Note: the PDK is modified. The flow below ran on IHP SG13G2 with a modified .lib file, in which the cells' delays, pin capacitances and power were randomly rescaled. The results are therefore not those of the original IHP SG13G2. The other PDK files (.lef, .gds, wire RC) are unchanged.

`src/rtl/drive_ctrl.sv`:
```
// Line-following differential drive controller: sensor FSM, ramped PWM duties, per-channel and battery overcurrent protection.
// Optional active braking in STOP is enabled by defining DRIVE_BRAKE_EN.
module drive_ctrl #(
  parameter int NCH       = 2,
  parameter int PWM_W     = 8,
  parameter int DUTY_FWD  = 200,
  parameter int DUTY_TURN = 60,
  parameter int RAMP_STEP = 8,
  parameter int TICK_DIV  = 256,
  parameter int LOST_CYC  = 50000,
  parameter int RETRY_CYC = 100000
) (
  input  logic             CLK,
  input  logic             RST,
  input  logic             L,
  input  logic             C,
  input  logic             R,
  input  logic [NCH-1:0]   Over,
  input  logic             OverBat,
  output logic [NCH-1:0]   En,
  output logic [2*NCH-1:0] Motor,
  output logic [NCH-1:0]   Fault,
  output logic [2:0]       State
);

  localparam int TW = (TICK_DIV > 1) ? $clog2(TICK_DIV) : 1;
  localparam int LW = (LOST_CYC > 1) ? $clog2(LOST_CYC + 1) : 1;
  localparam int CW = (RETRY_CYC > 1) ? $clog2(RETRY_CYC + 1) : 1;

  localparam logic [PWM_W-1:0] W_FWD  = PWM_W'(DUTY_FWD);
  localparam logic [PWM_W-1:0] W_TURN = PWM_W'(DUTY_TURN);
  localparam logic [PWM_W-1:0] W_STEP = PWM_W'(RAMP_STEP);

  typedef enum logic [2:0] {
    ST_STOP   = 3'd0,
    ST_FWD    = 3'd1,
    ST_LEFT   = 3'd2,
    ST_RIGHT  = 3'd3,
    ST_SEARCH = 3'd4
  } state_t;

  typedef enum logic [1:0] {
    TURN_NONE  = 2'd0,
    TURN_LEFT  = 2'd1,
    TURN_RIGHT = 2'd2
  } turn_t;

  state_t                  r_state, w_state_nxt;
  turn_t                   r_turn, w_turn_nxt;
  logic [LW-1:0]           r_lost;
  logic [PWM_W-1:0]        r_cnt;
  logic [TW-1:0]           r_tick;
  logic                    w_tick;
  logic                    w_left_slow, w_right_slow;
  logic [NCH-1:0][PWM_W-1:0] r_duty, w_duty_nxt, w_target;
  logic [NCH-1:0][CW-1:0]  r_cool, w_cool_nxt;
  logic [NCH-1:0]          r_fault, w_fault_nxt;
  logic [NCH-1:0]          r_en, w_en_nxt;
  logic [NCH-1:0]          r_brake, w_brake_nxt;

  // Movement FSM next state; the turn memory lets SEARCH keep the last turn's targets.
  always_comb begin
    w_state_nxt = r_state;
    w_turn_nxt  = r_turn;
    if (C || (L && R)) begin
      w_state_nxt = ST_FWD;
    end else if (L) begin
      w_state_nxt = ST_LEFT;
    end else if (R) begin
      w_state_nxt = ST_RIGHT;
    end else begin
      case (r_state)
        ST_FWD, ST_LEFT, ST_RIGHT: w_state_nxt = ST_SEARCH;
        ST_SEARCH: begin
          if (r_lost == LW'(LOST_CYC - 1)) w_state_nxt = ST_STOP;
        end
        default: w_state_nxt = r_state;
      endcase
    end
    if (w_state_nxt == ST_LEFT)  w_turn_nxt = TURN_LEFT;
    if (w_state_nxt == ST_RIGHT) w_turn_nxt = TURN_RIGHT;
  end

  assign w_tick = (r_tick == TW'(TICK_DIV - 1));

  always_comb begin
    w_left_slow  = (r_state == ST_LEFT)  || ((r_state == ST_SEARCH) && (r_turn == TURN_LEFT));
    w_right_slow = (r_state == ST_RIGHT) || ((r_state == ST_SEARCH) && (r_turn == TURN_RIGHT));
    w_target = '0;
    for (int unsigned i = 0; i < NCH; i++) begin
      if (r_state == ST_STOP) begin
        w_target[i] = '0;
      end else if ((i % 2) == 0) begin
        w_target[i] = w_left_slow ? W_TURN : W_FWD;
      end else begin
        w_target[i] = w_right_slow ? W_TURN : W_FWD;
      end
    end
  end

  // Per-channel fault, duty ramp, brake and PWM enable.
  always_comb begin
    w_fault_nxt = r_fault;
    w_cool_nxt  = r_cool;
    w_duty_nxt  = r_duty;
    w_brake_nxt = '0;
    w_en_nxt    = '0;
    for (int unsigned i = 0; i < NCH; i++) begin
      if (Over[i]) begin
        w_fault_nxt[i] = 1'b1;
        w_cool_nxt[i]  = CW'(RETRY_CYC);
      end else if (r_fault[i]) begin
        if (r_cool[i] <= CW'(1)) begin
          w_fault_nxt[i] = 1'b0;
          w_cool_nxt[i]  = '0;
        end else begin
          w_cool_nxt[i]  = r_cool[i] - 1'b1;
        end
      end

      // A channel that was faulted on this edge still holds duty 0, so it restarts from 0.
      if (OverBat || Over[i] || r_fault[i]) begin
        w_duty_nxt[i] = '0;
      end else if (w_tick) begin
        if (r_duty[i] < w_target[i]) begin
          w_duty_nxt[i] = ((w_target[i] - r_duty[i]) > W_STEP) ? (r_duty[i] + W_STEP) : w_target[i];
        end else if (r_duty[i] > w_target[i]) begin
          w_duty_nxt[i] = ((r_duty[i] - w_target[i]) > W_STEP) ? (r_duty[i] - W_STEP) : w_target[i];
        end
      end

`ifdef DRIVE_BRAKE_EN
      w_brake_nxt[i] = (w_state_nxt == ST_STOP) && (w_duty_nxt[i] == '0) &&
                       !w_fault_nxt[i] && !OverBat;
`else
      w_brake_nxt[i] = 1'b0;
`endif

      w_en_nxt[i] = !OverBat && !Over[i] && (w_brake_nxt[i] || (r_cnt < r_duty[i]));
    end
  end

  always_ff @(posedge CLK) begin
    if (RST) begin
      r_state <= ST_STOP;
      r_turn  <= TURN_NONE;
      r_lost  <= '0;
      r_cnt   <= '0;
      r_tick  <= '0;
      r_duty  <= '0;
      r_cool  <= '0;
      r_fault <= '0;
      r_en    <= '0;
      r_brake <= '0;
    end else begin
      r_state <= w_state_nxt;
      r_turn  <= w_turn_nxt;
      r_lost  <= ((r_state == ST_SEARCH) && (w_state_nxt == ST_SEARCH)) ? (r_lost + 1'b1) : '0;
      r_cnt   <= r_cnt + 1'b1;
      r_tick  <= w_tick ? '0 : (r_tick + 1'b1);
      r_duty  <= w_duty_nxt;
      r_cool  <= w_cool_nxt;
      r_fault <= w_fault_nxt;
      r_en    <= w_en_nxt;
      r_brake <= w_brake_nxt;
    end
  end

  always_comb begin
    Motor = '0;
    for (int unsigned i = 0; i < NCH; i++) begin
      if (r_brake[i])            Motor[2*i +: 2] = 2'b11;
      else if (r_duty[i] != '0)  Motor[2*i +: 2] = 2'b10;
      else                       Motor[2*i +: 2] = 2'b00;
    end
  end

  assign En    = r_en;
  assign Fault = r_fault;
  assign State = r_state;

endmodule

```
`config.mk`:
```
export PLATFORM = ihp-sg13g2
export DESIGN_NAME = drive_ctrl
export DESIGN_NICKNAME = d
export VERILOG_FILES = /design/src/rtl/drive_ctrl.sv
export SDC_FILE = /design/constraint.sdc
export NUM_CORES = 1
export LEC_CHECK = 0
export BUFFER_PORTS_ARGS = -buffer_cell sg13g2_buf_4
export CAP_MARGIN = 20
export CORE_ASPECT_RATIO = 0.75
export CORE_UTILIZATION = 45
export CTS_CLUSTER_DIAMETER = 40
export CTS_CLUSTER_SIZE = 4
export DETAILED_ROUTE_END_ITERATION = 12
export LIB_FILES = /design/modified/sg13g2_stdcell_typ_1p20V_25C.lib
export PLACE_DENSITY_LB_ADDON = 0.15
export REMOVE_ABC_BUFFERS = 1
export SLEW_MARGIN = 20
export SYNTH_ARGS = -nofsm -noshare
export SYNTH_HDL_FRONTEND = slang
export SYNTH_SLANG_ARGS = --single-unit
export TNS_END_PERCENT = 100
```
`constraint.sdc`:
```
create_clock -name CLK -period 2.98 [get_ports CLK]
set_clock_uncertainty 0.1 [all_clocks]
set_input_delay 0.447 -clock CLK [delete_from_list [all_inputs] [get_ports CLK]]
set_output_delay 0.447 -clock CLK [all_outputs]
set_load 0.01 [all_outputs]
```
`ihp-sg13g2_excerpts/config.mk`:
```
# Some lines of ihp-sg13g2/config.mk
# The design's config.mk overrides what is set with ?=.
export DONT_USE_CELLS += \
sg13g2_lgcp_1 \
sg13g2_sighold \
sg13g2_slgcp_1 \
sg13g2_dfrbp_2
export IO_PLACER_V ?= Metal2
export IO_PLACER_H ?= Metal3
export MIN_ROUTING_LAYER    ?= Metal2
export MAX_ROUTING_LAYER    ?= Metal5
```
`ihp-sg13g2_excerpts/tech.lef`:
```
# Some lines of ihp-sg13g2/lef/sg13g2_tech.lef
LAYER Metal1
  TYPE ROUTING ;
  DIRECTION HORIZONTAL ;
  PITCH 0.42 ;
  WIDTH 0.16 ;
END Metal1
LAYER Metal2
  TYPE ROUTING ;
  DIRECTION VERTICAL ;
  PITCH 0.48 ;
  WIDTH 0.20 ;
END Metal2
LAYER Metal3
  TYPE ROUTING ;
  DIRECTION HORIZONTAL ;
  PITCH 0.42 ;
  WIDTH 0.20 ;
END Metal3
LAYER Metal4
  TYPE ROUTING ;
  DIRECTION VERTICAL ;
  PITCH 0.48 ;
  WIDTH 0.20 ;
END Metal4
LAYER Metal5
  TYPE ROUTING ;
  DIRECTION HORIZONTAL ;
  PITCH 0.42 ;
  WIDTH 0.20 ;
END Metal5
# Some lines of ihp-sg13g2/lef/sg13g2_stdcell.lef
SITE CoreSite
  CLASS CORE ;
  SIZE 0.48 BY 3.78 ;
END CoreSite
```
`ihp-sg13g2_excerpts/setRC.tcl`:
```
# Some lines of ihp-sg13g2/setRC.tcl
# kohm/um and pF/um, for estimates until the routed wires are extracted.
set_layer_rc -layer Metal2 -resistance 2.53519E-03 -capacitance 1.69121E-04
set_layer_rc -layer Metal3 -resistance 1.54329E-03 -capacitance 1.82832E-04
set_layer_rc -layer Metal4 -resistance 6.31424E-04 -capacitance 1.66454E-04
set_layer_rc -layer Metal5 -resistance 6.84051E-04 -capacitance 8.57431E-05
set_wire_rc -signal -resistance 2.07259E-03 -capacitance 1.73072E-04
set_wire_rc -clock -resistance 2.48603E-03 -capacitance 1.44812E-04
```
`ihp-sg13g2_excerpts/modified/cells.lib`:
```
/* Modified .lib (not the original IHP SG13G2 values) */
/* An excerpt, not the whole library; the values are the modified ones that the flow read. It holds,
   for a selection of cell families, the type with the most total area after synthesis of run 1. It
   also covers part of the worst setup path after synthesis of run 1. Some of that path's arcs have
   their delay table, with only the index points near the path's slews and loads. Where several
   tables fit an arc's edges, the slowest sets its delay; tables that set no delay on this path are
   left out. Further tables are examples, with their first few index points only. Other cells,
   attributes and tables are omitted. */
/* /design/modified/sg13g2_stdcell_typ_1p20V_25C.lib (modified) */
library (sg13g2_stdcell_typ_1p20V_25C) {
  delay_model : table_lookup;
  capacitive_load_unit (1,pf);
  leakage_power_unit : "1pW";
  time_unit : "1ns";
  voltage_unit : "1V";
  input_threshold_pct_fall : 50;
  input_threshold_pct_rise : 50;
  nom_voltage : 1.2;
  output_threshold_pct_fall : 50;
  output_threshold_pct_rise : 50;
  slew_lower_threshold_pct_fall : 20;
  slew_lower_threshold_pct_rise : 20;
  slew_upper_threshold_pct_fall : 80;
  slew_upper_threshold_pct_rise : 80;
  power_lut_template (POWER_7x7ds1) {
    variable_1 : input_transition_time;
    variable_2 : total_output_net_capacitance;
  }
  lu_table_template (TIMING_DELAY_7x7ds1) {
    variable_1 : input_net_transition;
    variable_2 : total_output_net_capacitance;
  }
  power_lut_template (passive_POWER_7x1ds1) {
    variable_1 : input_transition_time;
  }
  cell (sg13g2_a21o_1) {
    area : 12.7008;
    pin (X) {
      direction : "output";
      function : "((A1*A2)+B1)";
      timing () {
        related_pin : "B1";
        timing_sense : positive_unate;
        timing_type : combinational;
        when : "(A1 * !A2)";
        cell_fall (TIMING_DELAY_7x7ds1) {
          index_1 ("0.0966, 0.174");
          index_2 ("0.001, 0.0234");
          values ( \
            "0.175246, 0.268175", \
            "0.209006, 0.304107" \
          );
        }
      }
    }
    pin (A1) {
      direction : "input";
      capacitance : 0.0025817;
    }
    pin (A2) {
      direction : "input";
      capacitance : 0.00266697;
    }
    pin (B1) {
      direction : "input";
      capacitance : 0.00250005;
    }
  }
  cell (sg13g2_a21oi_1) {
    area : 9.072;
    cell_leakage_power : 180.874;
    pin (Y) {
      direction : "output";
      function : "!((A1*A2)+B1)";
    }
    pin (A1) {
      direction : "input";
      capacitance : 0.00286322;
    }
    pin (A2) {
      direction : "input";
      capacitance : 0.00289702;
    }
    pin (B1) {
      direction : "input";
      capacitance : 0.00273438;
    }
  }
  cell (sg13g2_and2_1) {
    area : 9.072;
    cell_leakage_power : 129.353;
    pin (X) {
      direction : "output";
      function : "(A*B)";
      timing () {
        related_pin : "A";
        timing_sense : positive_unate;
        timing_type : combinational;
        cell_rise (TIMING_DELAY_7x7ds1) {
          index_1 ("0.0186, 0.0966, 0.174");
          index_2 ("0.001, 0.0234, 0.039");
          values ( \
            "0.0974573, 0.198571, 0.262814", \
            "0.144776, 0.24732, 0.311452", \
            "0.175828, 0.279587, 0.344051" \
          );
        }
      }
    }
    pin (A) {
      direction : "input";
      capacitance : 0.00269511;
    }
    pin (B) {
      direction : "input";
      capacitance : 0.00268829;
    }
  }
  cell (sg13g2_buf_1) {
    area : 7.2576;
    cell_leakage_power : 217.324;
    pin (X) {
      direction : "output";
      function : "A";
    }
    pin (A) {
      direction : "input";
      capacitance : 0.00199178;
    }
  }
  cell (sg13g2_buf_4) {
    area : 14.5152;
    pin (X) {
      direction : "output";
      function : "A";
      timing () {
        related_pin : "A";
        timing_sense : positive_unate;
        timing_type : combinational;
        cell_fall (TIMING_DELAY_7x7ds1) {
          index_1 ("0.0186, 0.0966");
          index_2 ("0.001, 0.0936");
          values ( \
            "0.0655668, 0.132978", \
            "0.104837, 0.173308" \
          );
        }
      }
    }
    pin (A) {
      direction : "input";
      capacitance : 0.00325789;
    }
  }
  cell (sg13g2_dfrbpq_1) {
    area : 48.9888;
    cell_leakage_power : 964.875;
    pin (Q) {
      direction : "output";
      function : "IQ";
      timing () {
        related_pin : "CLK";
        timing_sense : non_unate;
        timing_type : rising_edge;
        cell_fall (TIMING_DELAY_7x7ds1) {
          index_1 ("0.0186, 0.0966");
          index_2 ("0.0234, 0.039");
          values ( \
            "0.24885, 0.29004", \
            "0.293755, 0.335108" \
          );
        }
      }
    }
    pin (CLK) {
      direction : "input";
      capacitance : 0.00252041;
      internal_power () {
        rise_power (passive_POWER_7x1ds1) {
          index_1 ("0.0186, 0.0966, 0.174");
          values ( \
            "0.012041, 0.0116199, 0.0116487" \
          );
        }
      }
    }
    pin (D) {
      direction : "input";
      capacitance : 0.00129185;
    }
    pin (RESET_B) {
      direction : "input";
      capacitance : 0.00462886;
    }
    ff (IQ,IQN) {
      clear : "RESET_B'";
      clocked_on : "CLK";
      next_state : "D";
    }
  }
  cell (sg13g2_inv_1) {
    area : 5.4432;
    cell_leakage_power : 74.9738;
    pin (Y) {
      direction : "output";
      function : "!(A)";
      timing () {
        related_pin : "A";
        timing_sense : negative_unate;
        timing_type : combinational;
        cell_rise (TIMING_DELAY_7x7ds1) {
          index_1 ("0.0186, 0.0966, 0.174");
          index_2 ("0.001, 0.0234, 0.039");
          values ( \
            "0.0269398, 0.111215, 0.167859", \
            "0.0521818, 0.166866, 0.225768", \
            "0.0647917, 0.210949, 0.27672" \
          );
        }
      }
    }
    pin (A) {
      direction : "input";
      capacitance : 0.00312552;
    }
  }
  cell (sg13g2_mux2_1) {
    area : 18.144;
    cell_leakage_power : 485.288;
    pin (X) {
      direction : "output";
      function : "(!S*A0)+(S*A1)";
      timing () {
        related_pin : "S";
        timing_sense : negative_unate;
        timing_type : combinational;
        when : "(A0 * !A1)";
        cell_rise (TIMING_DELAY_7x7ds1) {
          index_1 ("0.0186, 0.0966");
          index_2 ("0.001, 0.0234, 0.039");
          values ( \
            "0.12134, 0.194044, 0.239911", \
            "0.156306, 0.229119, 0.275001" \
          );
        }
      }
    }
    pin (A0) {
      direction : "input";
      capacitance : 0.00247469;
    }
    pin (A1) {
      direction : "input";
      capacitance : 0.0025673;
    }
    pin (S) {
      direction : "input";
      capacitance : 0.00449478;
    }
  }
  cell (sg13g2_nand2_1) {
    area : 7.2576;
    cell_leakage_power : 132.43;
    pin (Y) {
      direction : "output";
      function : "!(A*B)";
    }
    pin (A) {
      direction : "input";
      capacitance : 0.00354969;
    }
    pin (B) {
      direction : "input";
      capacitance : 0.00366309;
    }
  }
  cell (sg13g2_nand3_1) {
    area : 9.072;
    pin (Y) {
      direction : "output";
      function : "!(A*B*C)";
      timing () {
        related_pin : "C";
        timing_sense : negative_unate;
        timing_type : combinational;
        cell_fall (TIMING_DELAY_7x7ds1) {
          index_1 ("0.174, 0.3294");
          index_2 ("0.001, 0.0234, 0.039");
          values ( \
            "0.0978912, 0.245179, 0.337945", \
            "0.120784, 0.28952, 0.38763" \
          );
        }
      }
    }
    pin (A) {
      direction : "input";
      capacitance : 0.00354212;
    }
    pin (B) {
      direction : "input";
      capacitance : 0.00370167;
    }
    pin (C) {
      direction : "input";
      capacitance : 0.00366438;
    }
  }
  cell (sg13g2_nor2_1) {
    area : 7.2576;
    cell_leakage_power : 111.947;
    pin (Y) {
      direction : "output";
      function : "!(A+B)";
      timing () {
        related_pin : "A";
        timing_sense : negative_unate;
        timing_type : combinational;
        cell_rise (TIMING_DELAY_7x7ds1) {
          index_1 ("0.0186, 0.0966");
          index_2 ("0.001, 0.0234, 0.039");
          values ( \
            "0.0419479, 0.172917, 0.262696", \
            "0.0656106, 0.20404, 0.294121" \
          );
        }
      }
      internal_power () {
        related_pin : "B";
        rise_power (POWER_7x7ds1) {
          index_1 ("0.0186, 0.0966, 0.174");
          index_2 ("0.001, 0.0234");
          values ( \
            "0.00315613, 0.00374646", \
            "0.00303827, 0.00338857", \
            "0.00325599, 0.00335732" \
          );
        }
      }
    }
    pin (A) {
      direction : "input";
      capacitance : 0.0035576;
    }
    pin (B) {
      direction : "input";
      capacitance : 0.0034153;
    }
  }
  cell (sg13g2_o21ai_1) {
    area : 9.072;
    cell_leakage_power : 145.636;
    pin (Y) {
      direction : "output";
      function : "!((A1+A2)*B1)";
      timing () {
        related_pin : "B1";
        timing_sense : negative_unate;
        timing_type : combinational;
        when : "(!A1 * A2)";
        cell_fall (TIMING_DELAY_7x7ds1) {
          index_1 ("0.0186, 0.0966");
          index_2 ("0.001, 0.0234");
          values ( \
            "0.047936, 0.196911", \
            "0.0805704, 0.258901" \
          );
        }
      }
      internal_power () {
        related_pin : "B1";
        rise_power (POWER_7x7ds1) {
          index_1 ("0.0186, 0.0966, 0.174");
          index_2 ("0.001, 0.0234");
          values ( \
            "0.0032624, 0.00425173", \
            "0.00296696, 0.00379705", \
            "0.0032526, 0.00351839" \
          );
        }
      }
    }
    pin (A1) {
      direction : "input";
      capacitance : 0.0028321;
    }
    pin (A2) {
      direction : "input";
      capacitance : 0.0028061;
    }
    pin (B1) {
      direction : "input";
      capacitance : 0.00269609;
    }
  }
  cell (sg13g2_or2_1) {
    area : 9.072;
    cell_leakage_power : 197.619;
    pin (X) {
      direction : "output";
      function : "(A+B)";
    }
    pin (A) {
      direction : "input";
      capacitance : 0.00234531;
    }
    pin (B) {
      direction : "input";
      capacitance : 0.00218226;
    }
  }
  cell (sg13g2_or3_1) {
    area : 12.7008;
    pin (X) {
      direction : "output";
      function : "(A+B+C)";
      timing () {
        related_pin : "A";
        timing_sense : positive_unate;
        timing_type : combinational;
        cell_fall (TIMING_DELAY_7x7ds1) {
          index_1 ("0.0966, 0.174");
          index_2 ("0.001, 0.0234");
          values ( \
            "0.228761, 0.336153", \
            "0.255723, 0.364806" \
          );
        }
      }
    }
    pin (A) {
      direction : "input";
      capacitance : 0.00246452;
    }
    pin (B) {
      direction : "input";
      capacitance : 0.00240125;
    }
    pin (C) {
      direction : "input";
      capacitance : 0.00228293;
    }
  }
  cell (sg13g2_tiehi) {
    area : 7.2576;
    cell_leakage_power : 96.3897;
    pin (L_HI) {
      direction : "output";
      function : "1";
    }
  }
  cell (sg13g2_xnor2_1) {
    area : 14.5152;
    cell_leakage_power : 317.47;
    pin (Y) {
      direction : "output";
      function : "!(A^B)";
      timing () {
        related_pin : "B";
        timing_sense : non_unate;
        timing_type : combinational;
        cell_rise (TIMING_DELAY_7x7ds1) {
          index_1 ("0.174, 0.3294, 0.6408");
          index_2 ("0.001, 0.0234, 0.039");
          values ( \
            "0.123939, 0.333161, 0.454566", \
            "0.155887, 0.412962, 0.545574", \
            "0.199278, 0.535281, 0.697323" \
          );
        }
      }
    }
    pin (A) {
      direction : "input";
      capacitance : 0.00702724;
    }
    pin (B) {
      direction : "input";
      capacitance : 0.00636039;
    }
  }
}
```
Results with the modified .lib:
### Cells and area after synthesis of run 1, for the excerpt's cell types

Cells by type:

| cell | count | area (um^2) |
|---|---|---|
| dfrbpq_1 | 87 | 4262.0 |
| nor2_1 | 121 | 878.2 |
| o21ai_1 | 75 | 680.4 |
| a21oi_1 | 49 | 444.5 |
| xnor2_1 | 29 | 420.9 |
| buf_1 | 52 | 377.4 |
| nand2_1 | 52 | 377.4 |
| nand3_1 | 36 | 326.6 |
| a21o_1 | 12 | 152.4 |
| inv_1 | 27 | 147.0 |
| and2_1 | 14 | 127.0 |
| mux2_1 | 7 | 127.0 |
| or2_1 | 11 | 99.8 |
| or3_1 | 5 | 63.5 |
| buf_4 | 3 | 43.5 |
| tiehi | 1 | 7.3 |
| other types (23) | 212 | 2430.4 |
| total | 793 | 10965.3 |

### Worst setup path after synthesis of run 1, arc by arc

OpenSTA, ideal clock, no wires.

| start of the path | value |
|---|---|
| path kind | reg-to-reg |
| clock arrival at the launching flip-flop | 0.0000 ns |

Arcs:

| cell | timing arc | edge in and out | input transition (ns) | output load (pF) | arc delay (ns) | output arrival (ns) |
|---|---|---|---|---|---|---|
| dfrbpq_1 | CLK -> Q | rise -> fall | 0.0000 | 0.0308 | 0.2577 | 0.2577 |
| or3_1 | A -> X | fall -> fall | 0.1198 | 0.0031 | 0.2471 | 0.5047 |
| buf_4 | A -> X | fall -> fall | 0.0502 | 0.0253 | 0.0993 | 0.6040 |
| mux2_1 | S -> X | fall -> rise | 0.0368 | 0.0028 | 0.1352 | 0.7392 |
| o21ai_1 | B1 -> Y | rise -> fall | 0.0329 | 0.0028 | 0.0664 | 0.8056 |
| a221oi_1 | B2 -> Y | fall -> rise | 0.0748 | 0.0099 | 0.2973 | 1.1029 |
| xnor2_1 | B -> Y | rise -> rise | 0.2757 | 0.0076 | 0.2163 | 1.3192 |
| nand3_1 | C -> Y | rise -> fall | 0.1760 | 0.0084 | 0.1467 | 1.4659 |
| a221oi_1 | B2 -> Y | fall -> rise | 0.1012 | 0.0067 | 0.2696 | 1.7356 |
| a21oi_1 | A1 -> Y | rise -> fall | 0.2218 | 0.0024 | 0.1479 | 1.8834 |
| a21o_1 | B1 -> X | fall -> fall | 0.0994 | 0.0013 | 0.1777 | 2.0611 |

| end of the path | value |
|---|---|
| arrival time | 2.0611 ns |
| data required time | 2.7339 ns |
| setup slack | 0.6727 ns |

Results with the modified .lib:
==> results of run 1 <==
[per-layer routing]
| metal | share of wire | track usage | routed length (um) |
|---|---|---|---|
| Metal4 | 0.040 | 0.000362 | 834 |
| Metal3 | 0.46 | 0.131 | 9640 |
| Metal5 | 0.00082 | 0 | 17 |
| Metal2 | 0.49 | 0.184 | 10200 |
[what timing repair did]
item / in CTS / in global routing
endpoints found under the setup margin: 0 / 8
hold buffers: 0 / 0
setup buffers: 0 / 18
resized for setup: 0 / 1
[area by class of cell]
class / count / area, sq um
fillers: 1344 / 11100
multi-input cells: 608 / 5940
flip-flops and latches: 87 / 4260
clock buffers: 26 / 831
repair buffers: 94 / 829
tie cells: 89 / 646
inverters: 30 / 169
[state kept, by name, summed over array words and instances (netlist names)]
name / cells
En: 2
r_tick: 8
State: 3
r_duty: 12
r_cnt: 8
Fault: 2
r_lost: 16
r_turn: 2
r_cool: 34
[synthesized netlist by cell type, drive strengths merged]
master / instances / area share
and3: 9 / 0.010
or4: 4 / 0.0053
tiehi: 1 / 0.00066
nand2: 52 / 0.034
mux2: 7 / 0.012
nor2: 123 / 0.082
nand3b: 2 / 0.0023
nor4: 15 / 0.016
or2: 11 / 0.0091
tielo: 1 / 0.00066
nor2b: 23 / 0.019
a21oi: 53 / 0.046
nand2b: 16 / 0.013
or3: 5 / 0.0058
nand3: 36 / 0.030
inv: 30 / 0.015
a21o: 12 / 0.014
and4: 2 / 0.0026
xor2: 14 / 0.019
nand4: 14 / 0.014
nor3: 41 / 0.036
xnor2: 29 / 0.038
o21ai: 75 / 0.062
a22oi: 25 / 0.025
dfrbpq: 87 / 0.39
a221oi: 26 / 0.034
buf: 66 / 0.053
and2: 14 / 0.012
[where the power goes]
group / internal (mW) / switching [mW]
clock network: 1.08 / 0.355
registers: 1.77 / 0.0199
logic: 0.145 / 0.184
[kinds of logic (layout without fill, tap and decap cells)]
kind of cell	count (synthesis)	in the layout
AOI/OAI and AO/OA	191	191
xor gates and xnor gates	43	43
buffers and inverters	96	150
DFF	87	87
muxes	7	7
other	2	89
and+or+nand+nor	367	367
[path summary, 6_finish.rpt]
| kind | slack [ns] | endpoint |
|---|---|---|
| setup / recovery | 0.21 | r_duty[5] |
| hold / removal | 0.21 | r_cool[27] |
| setup reg to reg | 0.21 | r_duty[5] |
| hold reg to reg | 0.27 | r_tick[0] |
[per-stage QoR]
stage                     std cells  power [mW]  hold WS (ns)
after floorplan                 814        2.03         0.228
after global placement          890        2.11         0.253
after detailed placement        890        2.11         0.267
after CTS                       916        3.57         0.200
after global routing            934        3.67         0.202
final                           934        3.55         0.215
==> impl_metrics.prom, run 1 <==
# TYPE chip_impl_metric gauge
chip_impl_metric{name="preCtsSetupSlack",unit="ns"} 0.199
chip_impl_metric{name="finish.instance_area",unit="sq mm"} 0.0127
chip_impl_info{name="clock_tree_from_tritoncts",value="built"} 1
chip_impl_metric{name="antenna_violations_before_repair",unit=""} 0
chip_impl_metric{name="gp_congestion",unit=""} 0.481
chip_impl_metric{name="row_count",unit=""} 35
chip_impl_metric{name="grt_pass1_vias",unit=""} 5720
chip_impl_metric{name="synthesis.yosys.warnings",unit=""} 1
chip_impl_metric{name="ir_drop",unit="uV"} 5440
chip_impl_metric{name="worstPathMaxFanout",unit=""} 8
chip_impl_metric{name="placed_area",unit="sq mm"} 0.0117
chip_impl_metric{name="track_usage",unit=""} 0.0777
chip_impl_info{name="grt_setup_unrepaired",value="false"} 1
chip_impl_metric{name="route.antenna.remaining_nets",unit=""} 0
chip_impl_metric{name="ys_seq_area_frac",unit=""} 0.389
chip_impl_metric{name="timing.critical_path.buf_inv",unit=""} 1
chip_impl_info{name="outcome",value="finished with violations"} 1
chip_impl_metric{name="average_footprint_of_a_synthesized_cell",unit="sq um"} 13.8
chip_impl_metric{name="timing.critical_path.depth",unit=""} 10
chip_impl_metric{name="static-leakage-power",unit="nW"} 1260
chip_impl_info{name="commonest_non_fill_non_tap_cell_in_the_layout",value="nor2_1"} 1
chip_impl_metric{name="grt_pass1_wl",unit="um"} 34000
chip_impl_metric{name="core_area",unit="sq mm"} 0.0238
chip_impl_metric{name="timing.critical_path.arrival",unit="ns"} 2.82
chip_impl_metric{name="diodes",unit=""} 0
chip_impl_metric{name="htree_num_levels",unit=""} 4
chip_impl_metric{name="dr_total_vias",unit=""} 5912
chip_impl_metric{name="hold-path-cell-count",unit=""} 2
chip_impl_metric{name="fmaxAchievable",unit="MHz"} 361
chip_impl_info{name="cp_common_cell",value="a221oi_1"} 1
chip_impl_info{name="cpMaxStageDelayCell",value="a221oi_1"} 1
chip_impl_metric{name="dr.first_iter.drc_count",unit=""} 383
chip_impl_info{name="timing.hold.worst.class",value="primary input to flip-flop"} 1
chip_impl_metric{name="gr-total-overflow",unit=""} 0
chip_impl_metric{name="drt_wl_total",unit="um"} 20700
chip_impl_metric{name="drt-vias-per-instance",unit=""} 6.33
chip_impl_info{name="failed_checks",value="max-fanout violations"} 1
chip_impl_metric{name="reg2regPathDepth",unit=""} 10
chip_impl_metric{name="cts_inserted_buffers",unit=""} 17
chip_impl_metric{name="die_h",unit="um"} 170
chip_impl_metric{name="timing.max_slew.rel_slack",unit=""} 0.813
chip_impl_metric{name="route.detailed.drc",unit=""} 0
chip_impl_metric{name="dieArea",unit="sq mm"} 0.0366
chip_impl_metric{name="synthDistinctLibCells",unit=""} 39
chip_impl_info{name="path_class",value="flip-flop to flip-flop"} 1
chip_impl_metric{name="final_core_utilization",unit=""} 0.534
chip_impl_metric{name="wl_per_cell",unit="um"} 22.2
chip_impl_info{name="startpoint_type",value="flip-flop"} 1
chip_impl_metric{name="count_of_pins_on_the_block_boundary",unit=""} 19
chip_impl_metric{name="taps",unit=""} 0
chip_impl_info{name="cts_root_buf",value="buf_8"} 1
chip_impl_metric{name="power.density_cell_area",unit="mW/mm^2"} 280
chip_impl_metric{name="synth-compound-area-share",unit=""} 0.181
chip_impl_metric{name="yosys_register_bits",unit=""} 87
chip_impl_metric{name="clk-insertion-delay-late",unit="ns"} 0.30
chip_impl_metric{name="setup_tns",unit="ns"} 0
chip_impl_metric{name="timing.critical_path.required",unit="ns"} 3.03
chip_impl_info{name="layout.cells.most_common_list",value="nor2_1, dfrbpq_1, tiehi"} 1
chip_impl_metric{name="worst_slew_pin_slew",unit="ns"} 0.468
chip_impl_metric{name="crit_path_max_incr_delay",unit="ns"} 0.41
chip_impl_info{name="crit_start",value="State[2]"} 1
chip_impl_info{name="regToRegStartpoint",value="State[2]"} 1
chip_impl_metric{name="place_hpwl",unit="um"} 15900
chip_impl_metric{name="pins_over_their_fanout_limit",unit=""} 1
chip_impl_info{name="dominant_combinational_cell_family_by_area_after_synthesis",value="simple AND/OR/NAND/NOR gates"} 1
chip_impl_metric{name="tritoncts_num_sinks",unit=""} 87
chip_impl_metric{name="xor_xnor_share_of_the_synthesized_area",unit=""} 0.0569
chip_impl_metric{name="dr.pass1.iters",unit=""} 5
chip_impl_metric{name="synth.mux.area_fraction",unit=""} 0.0116
chip_impl_metric{name="flow.area_growth_from_synthesis",unit="%"} 15.6
chip_impl_info{name="cp_top_family",value="compound AO/OA/AOI/OAI gates"} 1
chip_impl_metric{name="report.final.slew_viol_count",unit=""} 0
chip_impl_metric{name="nNetsFinal",unit=""} 935
chip_impl_info{name="worst_hold_startpoint",value="RST"} 1
chip_impl_metric{name="path_clk_slew",unit="ns"} 0.03
chip_impl_metric{name="synthSimpleGateAreaFrac",unit=""} 0.292
chip_impl_metric{name="timing.final.crit_period",unit="ns"} 2.77
chip_impl_metric{name="fraction_of_layout_instances_using_a_drive_strength_above_1",unit=""} 0.0685
chip_impl_metric{name="cts.path.max_buffers",unit=""} 2
chip_impl_metric{name="synth_area",unit="sq mm"} 0.0110
chip_impl_metric{name="io_buffer_count",unit=""} 16
chip_impl_metric{name="min_period_over_period",unit=""} 0.929
chip_impl_metric{name="final_critical_path_setup_slack",unit="ns"} 0.213
chip_impl_metric{name="total_setup_violations_reported_at_the_end_of_the_flow",unit=""} 0
chip_impl_metric{name="finalHoldViolations",unit=""} 0
chip_impl_metric{name="maxCapViolCount",unit=""} 0
chip_impl_info{name="path_cells",value="buf_1 -> nor2b_1 -> a21oi_2 -> a221oi_1 -> a221oi_1 -> xnor2_1 -> nand3_1 -> a221oi_1 -> a21oi_1 -> a21o_1"} 1
chip_impl_metric{name="start_util",unit=""} 0.462
chip_impl_metric{name="die_x",unit="um"} 215
chip_impl_metric{name="grt_start_max_net_pins",unit=""} 17
chip_impl_info{name="worst_setup_path_end_kind",value="flip-flop"} 1
chip_impl_metric{name="synth_cells",unit=""} 793
(Power assumes the default switching activity.)
==> inputs of run 2 (changes only) <==
CORE_ASPECT_RATIO = unset   (was 0.75)
Results with the modified .lib:
==> impl_metrics.prom, run 2 (synthesis results as in run 1) <==
# TYPE chip_impl_metric gauge
chip_impl_metric{name="die_h",unit="um"} 191
chip_impl_metric{name="dpl.cell_count",unit=""} 889
chip_impl_metric{name="worstPathMaxFanout",unit=""} 8
chip_impl_metric{name="worst_slew_pin_slew",unit="ns"} 0.478
chip_impl_metric{name="min_period_over_period",unit=""} 0.927
chip_impl_metric{name="drt-vias-per-instance",unit=""} 6.25
chip_impl_metric{name="pins_over_their_fanout_limit",unit=""} 1
chip_impl_metric{name="antenna_violations_before_repair",unit=""} 0
chip_impl_metric{name="report.final.slew_viol_count",unit=""} 0
chip_impl_metric{name="cts.path.max_buffers",unit=""} 2
chip_impl_metric{name="preCtsSetupSlack",unit="ns"} 0.148
chip_impl_metric{name="count_of_pins_on_the_block_boundary",unit=""} 19
chip_impl_metric{name="fraction_of_layout_instances_using_a_drive_strength_above_1",unit=""} 0.0712
chip_impl_info{name="startpoint_type",value="flip-flop"} 1
chip_impl_metric{name="setup_tns",unit="ns"} 0
chip_impl_metric{name="gp_congestion",unit=""} 0.487
chip_impl_metric{name="grt_pass1_vias",unit=""} 5563
chip_impl_metric{name="static-leakage-power",unit="nW"} 1230
chip_impl_metric{name="tritoncts_num_sinks",unit=""} 87
chip_impl_metric{name="fmaxAchievable",unit="MHz"} 362
chip_impl_metric{name="final-instance-count-excl-fill",unit=""} 927
chip_impl_metric{name="cts_inserted_buffers",unit=""} 17
chip_impl_metric{name="path_clk_slew",unit="ns"} 0.03
chip_impl_metric{name="wl_per_cell",unit="um"} 21.8
chip_impl_metric{name="dr.pass1.iters",unit=""} 5
chip_impl_metric{name="maxCapViolCount",unit=""} 0
chip_impl_metric{name="track_usage",unit=""} 0.0763
chip_impl_info{name="failed_checks",value="max-fanout violations"} 1
chip_impl_metric{name="total_setup_violations_reported_at_the_end_of_the_flow",unit=""} 0
chip_impl_info{name="cts_root_buf",value="buf_8"} 1
chip_impl_metric{name="ir_drop",unit="uV"} 5470
chip_impl_info{name="path_class",value="flip-flop to flip-flop"} 1
chip_impl_metric{name="core_area",unit="sq mm"} 0.0235
chip_impl_info{name="worst_setup_path_end_kind",value="flip-flop"} 1
chip_impl_metric{name="final_critical_path_setup_slack",unit="ns"} 0.218
chip_impl_metric{name="cts_hold_repair.buffers",unit=""} 0
chip_impl_info{name="clock_tree_from_tritoncts",value="built"} 1
chip_impl_metric{name="dr.first_iter.drc_count",unit=""} 440
chip_impl_info{name="regMostFlops",value="r_cool"} 1
chip_impl_metric{name="placed_area",unit="sq mm"} 0.0117
chip_impl_metric{name="timing.max_slew.rel_slack",unit=""} 0.809
chip_impl_metric{name="finalHoldViolations",unit=""} 0
chip_impl_metric{name="timing.final.crit_period",unit="ns"} 2.76
chip_impl_metric{name="finalHoldWorstSlack",unit="ns"} 0.232
chip_impl_metric{name="max_reg_flops",unit=""} 34
chip_impl_metric{name="die_x",unit="um"} 191
chip_impl_metric{name="diodes",unit=""} 0
chip_impl_metric{name="clk-insertion-delay-late",unit="ns"} 0.30
chip_impl_info{name="largest_registers_in_the_final_layout",value="r_cool x34, r_lost x16, r_duty x12"} 1
chip_impl_metric{name="finish.instance_area",unit="sq mm"} 0.0126
chip_impl_info{name="commonest_non_fill_non_tap_cell_in_the_layout",value="nor2_1"} 1
chip_impl_metric{name="grt_pass1_wl",unit="um"} 33300
chip_impl_metric{name="route.detailed.drc",unit=""} 0
chip_impl_info{name="timing.hold.worst.class",value="primary input to flip-flop"} 1
chip_impl_metric{name="taps",unit=""} 0
chip_impl_metric{name="power.density_cell_area",unit="mW/mm^2"} 281
chip_impl_metric{name="start_util",unit=""} 0.466
chip_impl_info{name="layout.cells.most_common_list",value="nor2_1, dfrbpq_1, tiehi"} 1
chip_impl_metric{name="io_buffer_count",unit=""} 16
chip_impl_metric{name="row_count",unit=""} 40
chip_impl_metric{name="drt_wl_total",unit="um"} 20200
chip_impl_metric{name="htree_num_levels",unit=""} 4
chip_impl_metric{name="place_hpwl",unit="um"} 15600
chip_impl_metric{name="gr-total-overflow",unit=""} 0
chip_impl_metric{name="timing.critical_path.required",unit="ns"} 3.04
chip_impl_metric{name="dr_total_vias",unit=""} 5796
chip_impl_metric{name="timing.critical_path.arrival",unit="ns"} 2.82
chip_impl_info{name="outcome",value="finished with violations"} 1
chip_impl_metric{name="nNetsFinal",unit=""} 928
chip_impl_metric{name="route.antenna.remaining_nets",unit=""} 0
chip_impl_metric{name="flow.area_growth_from_synthesis",unit="%"} 15.1
chip_impl_metric{name="dieArea",unit="sq mm"} 0.0365
chip_impl_metric{name="grt_start_max_net_pins",unit=""} 17
==> run 2: power by group <==
group / switching [mW] / total, mW / internal [mW]
Clock: 0.343 / 1.43 / 1.08
Sequential: 0.0189 / 1.79 / 1.77
Combinational: 0.186 / 0.330 / 0.143
==> run 2: path summary, 6_finish.rpt <==
| check | start | endpoint | slack [ns] | cells past startpoint |
|---|---|---|---|---|
| max | State[2] | r_duty[5] | 0.22 | 12 |
| min | OverBat | En[1] | 0.23 | 2 |
| max reg2reg | State[2] | r_duty[5] | 0.22 | 12 |
| min reg2reg | r_cool[10] | r_cool[10] | 0.28 | 2 |
==> run 2: timing repair <==
action / CTS / global route
resized for setup: 0 / 2
endpoints found under the hold margin: 0 / 0
setup endpoints to repair: 0 / 5
setup buffers: 0 / 12
==> run 2: cell type report <==
type / count / area, sq um
clock buffer: 26 / 831
fill: 1351 / 10900
inverter: 30 / 169
multi-input combinational: 608 / 5940
sequential: 87 / 4260
tie: 89 / 646
timing repair buffer: 87 / 771
==> run 2: critical path: stages (launching register included) <==
cell      delay, ns
dfrbpq_1       0.25
buf_1          0.19
nor3_2         0.37
buf_4          0.24
buf_2          0.13
a21oi_1        0.11
nand2_1        0.08
a22oi_1        0.12
mux2_1         0.21
nand3_1        0.17
a221oi_1       0.30
a21oi_1        0.16
a21o_1         0.19
==> run 2: stage by stage <==
stage | power, mW | util
2_1_floorplan | 2.03 | -
3_3_place_gp | 2.11 | 0.497
3_5_place_dp | 2.12 | 0.497
4_1_cts | 3.55 | 0.532
5_1_grt | 3.65 | 0.537
6_report | 3.54 | 0.537
==> run 2: per-layer routing <==
layer / wire [um] / vias to the layer above / GRT usage
Metal1: - / 3005 / -
Metal2: 10400 / 2593 / 0.194
Metal3: 8650 / 198 / 0.116
Metal4: 1160 / 0 / 0.00391
Metal5: 0 / - / 0
==> inputs of run 3 (changes only) <==
PLACE_DENSITY = 0.65   (was unset)
PLACE_DENSITY_LB_ADDON = unset   (was 0.15)
clock period = 3.25 ns   (was 2.98 ns; I/O delays follow)
Results with the modified .lib:
==> impl_metrics.prom, run 3 (synthesis results as in run 1) <==
# TYPE chip_impl_metric gauge
chip_impl_metric{name="clkPwrFrac",unit=""} 0.403
chip_impl_metric{name="sequential_cell_area",unit="sq mm"} 0.00426
chip_impl_metric{name="worst_slew_pin_slew",unit="ns"} 0.517
chip_impl_metric{name="hold-path-cell-count",unit=""} 1
chip_impl_metric{name="fmaxAchievable",unit="MHz"} 352
chip_impl_metric{name="diodes",unit=""} 0
chip_impl_metric{name="switching_share",unit=""} 0.152
chip_impl_info{name="path_cells",value="or3_1 -> buf_1 -> mux2_1 -> o21ai_1 -> a221oi_1 -> xnor2_1 -> nand3_1 -> a221oi_1 -> a21oi_1 -> a21o_1"} 1
chip_impl_metric{name="grt_start_max_net_pins",unit=""} 17
chip_impl_metric{name="power_frac_seq",unit=""} 0.507
chip_impl_metric{name="maxCapViolCount",unit=""} 0
chip_impl_metric{name="drt_wl_total",unit="um"} 19600
chip_impl_metric{name="io_buffer_count",unit=""} 16
chip_impl_info{name="worst_hold_startpoint",value="r_cnt[0]"} 1
chip_impl_metric{name="clk-insertion-delay-late",unit="ns"} 0.29
chip_impl_metric{name="flow.area_growth_from_synthesis",unit="%"} 13.4
chip_impl_info{name="regMostFlops",value="r_cool"} 1
chip_impl_metric{name="reg2regPathDepth",unit=""} 10
chip_impl_metric{name="grt_pass1_wl",unit="um"} 33300
chip_impl_info{name="hold-path-endpoint",value="r_cnt[0]"} 1
chip_impl_info{name="regToRegStartpoint",value="State[2]"} 1
chip_impl_info{name="failed_checks",value="max-fanout violations"} 1
chip_impl_metric{name="drt-vias-per-instance",unit=""} 6.30
chip_impl_metric{name="nNetsFinal",unit=""} 906
chip_impl_metric{name="ir_drop",unit="uV"} 3940
chip_impl_metric{name="antenna_violations_before_repair",unit=""} 0
chip_impl_metric{name="grt_pass1_vias",unit=""} 5705
chip_impl_metric{name="timing.max_slew.rel_slack",unit=""} 0.794
chip_impl_metric{name="track_usage",unit=""} 0.0755
chip_impl_metric{name="total_setup_violations_reported_at_the_end_of_the_flow",unit=""} 0
chip_impl_metric{name="timing.critical_path.arrival",unit="ns"} 2.89
chip_impl_metric{name="net-switching-power",unit="mW"} 0.492
chip_impl_metric{name="wl_per_cell",unit="um"} 21.6
chip_impl_metric{name="power.density_cell_area",unit="mW/mm^2"} 260
chip_impl_metric{name="static-leakage-power",unit="nW"} 1240
chip_impl_info{name="worst_setup_path_end_kind",value="flip-flop"} 1
chip_impl_metric{name="die_h",unit="um"} 191
chip_impl_metric{name="r2r_slack",unit="ns"} 0.41
chip_impl_info{name="grt_setup_unrepaired",value="false"} 1
chip_impl_metric{name="htree_num_levels",unit=""} 4
chip_impl_info{name="cp_top_family",value="compound AO/OA/AOI/OAI gates"} 1
chip_impl_info{name="startpoint_type",value="flip-flop"} 1
chip_impl_metric{name="timing.critical_path.buf_inv",unit=""} 1
chip_impl_metric{name="die_x",unit="um"} 191
chip_impl_metric{name="report.final.slew_viol_count",unit=""} 0
chip_impl_metric{name="row_count",unit=""} 40
chip_impl_metric{name="count_of_pins_on_the_block_boundary",unit=""} 19
chip_impl_info{name="largest_registers_in_the_final_layout",value="r_cool x34, r_lost x16, r_duty x12"} 1
chip_impl_metric{name="max_reg_flops",unit=""} 34
chip_impl_metric{name="total_power",unit="mW"} 3.23
chip_impl_metric{name="finish.instance_area",unit="sq mm"} 0.0124
chip_impl_metric{name="start_util",unit=""} 0.466
chip_impl_info{name="timing.hold.worst.class",value="flip-flop to flip-flop"} 1
chip_impl_metric{name="gr-total-overflow",unit=""} 0
chip_impl_metric{name="multi_input_area",unit="sq mm"} 0.00593
chip_impl_metric{name="cts.path.max_buffers",unit=""} 2
chip_impl_info{name="cpMaxStageDelayCell",value="or3_1"} 1
chip_impl_metric{name="place_hpwl",unit="um"} 15200
chip_impl_metric{name="pins_over_their_fanout_limit",unit=""} 1
chip_impl_metric{name="route.antenna.remaining_nets",unit=""} 0
chip_impl_info{name="clock_tree_from_tritoncts",value="built"} 1
chip_impl_metric{name="cts_hold_repair.buffers",unit=""} 0
chip_impl_metric{name="min_period_over_period",unit=""} 0.874
chip_impl_metric{name="dr_total_vias",unit=""} 5699
chip_impl_info{name="path_class",value="flip-flop to flip-flop"} 1
chip_impl_metric{name="fillCellCount",unit=""} 1381
chip_impl_metric{name="core_area",unit="sq mm"} 0.0235
chip_impl_metric{name="fraction_of_layout_instances_using_a_drive_strength_above_1",unit=""} 0.0630
chip_impl_metric{name="worstPathMaxFanout",unit=""} 7
chip_impl_metric{name="timing.critical_path.required",unit="ns"} 3.30
chip_impl_metric{name="dr.first_iter.drc_count",unit=""} 322
chip_impl_metric{name="cts_inserted_buffers",unit=""} 17
chip_impl_info{name="worst_r2r_endpoint",value="r_duty[5]"} 1
chip_impl_metric{name="placed_area",unit="sq mm"} 0.0116
chip_impl_info{name="outcome",value="finished with violations"} 1
chip_impl_metric{name="taps",unit=""} 0
chip_impl_metric{name="setup_tns",unit="ns"} 0
chip_impl_metric{name="dr.pass1.iters",unit=""} 4
chip_impl_info{name="cts_root_buf",value="buf_8"} 1
chip_impl_metric{name="tritoncts_num_sinks",unit=""} 87
chip_impl_metric{name="route.detailed.drc",unit=""} 0
chip_impl_metric{name="crit_path_max_incr_delay",unit="ns"} 0.36
chip_impl_metric{name="finalHoldWorstSlack",unit="ns"} 0.259
chip_impl_metric{name="postCtsSetupBuffers",unit=""} 0
chip_impl_info{name="commonest_non_fill_non_tap_cell_in_the_layout",value="nor2_1"} 1
chip_impl_info{name="cp_common_cell",value="a221oi_1"} 1
chip_impl_metric{name="path_clk_slew",unit="ns"} 0.03
chip_impl_metric{name="postCtsResizedCells",unit=""} 0
chip_impl_metric{name="combinationalPowerShare",unit=""} 0.089
chip_impl_metric{name="finalHoldViolations",unit=""} 0
chip_impl_metric{name="dieArea",unit="sq mm"} 0.0365
chip_impl_metric{name="gp_congestion",unit=""} 0.459
chip_impl_metric{name="timing.final.crit_period",unit="ns"} 2.84
chip_impl_metric{name="p_int",unit="mW"} 2.73
chip_impl_info{name="layout.cells.most_common_list",value="nor2_1, dfrbpq_1, tiehi"} 1
==> run 3: cell count changes in the layout (fill, tap and decap cells not counted) <==
cell	delta
nor2_1	+1
and2_1	+1
and2_2	-1
buf_2	-5
buf_4	-2
nor2_2	-1
buf_1	-15
==> run 3: per-layer routing <==
layer   track usage  wire length (um)
Metal2        0.192             10300
Metal3        0.116              8310
Metal4      0.00257               986
Metal5            0                24
==> run 3: how the worst max path moves through the flow <==
stage	from	to	slack (ns)	cells after the start
3_5_place_dp	State[2]	r_duty[12]	0.48	9
2_1_floorplan	State[0]	r_duty[5]	0.61	9
5_1_grt	State[2]	r_duty[12]	0.18	9
4_1_cts	State[2]	r_duty[12]	0.45	9
3_3_place_gp	State[2]	r_duty[10]	0.58	10
6_report	State[2]	r_duty[5]	0.41	10
==> run 3: final cells by class <==
type | count | share of cell area
multi-input cells | 608 | 0.477
tie cells | 89 | 0.0520
flip-flops and latches | 87 | 0.343
inverters | 30 | 0.0136
clock buffers | 26 | 0.0669
repair buffers | 65 | 0.0473
==> run 3: power by group through the flow <==
stage,logic (mW),registers [mW],clock network [mW]
final,0.288,1.64,1.30
after global routing,0.321,1.64,1.37
after CTS,0.284,1.64,1.33
after detailed placement,0.282,1.65,0
after global placement,0.278,1.65,0
after floorplan,0.208,1.65,0
==> run 3: worst reg2reg max path, stage delays in order, from the launching register on <==
cell,delay [ns]
dfrbpq_1,0.27
or3_1,0.36
buf_1,0.17
mux2_1,0.16
o21ai_1,0.07
a221oi_1,0.36
xnor2_1,0.28
nand3_1,0.19
a221oi_1,0.34
a21oi_1,0.19
a21o_1,0.21
==> run 3: through the flow <==
stage | utilization | instances | worst slack (ns)
floorplan | - | 814 | 0.606
global placement | 0.493 | 879 | 0.580
detailed placement | 0.493 | 879 | 0.478
CTS | 0.529 | 905 | 0.452
global route | 0.529 | 905 | 0.177
finish | 0.529 | 905 | 0.411
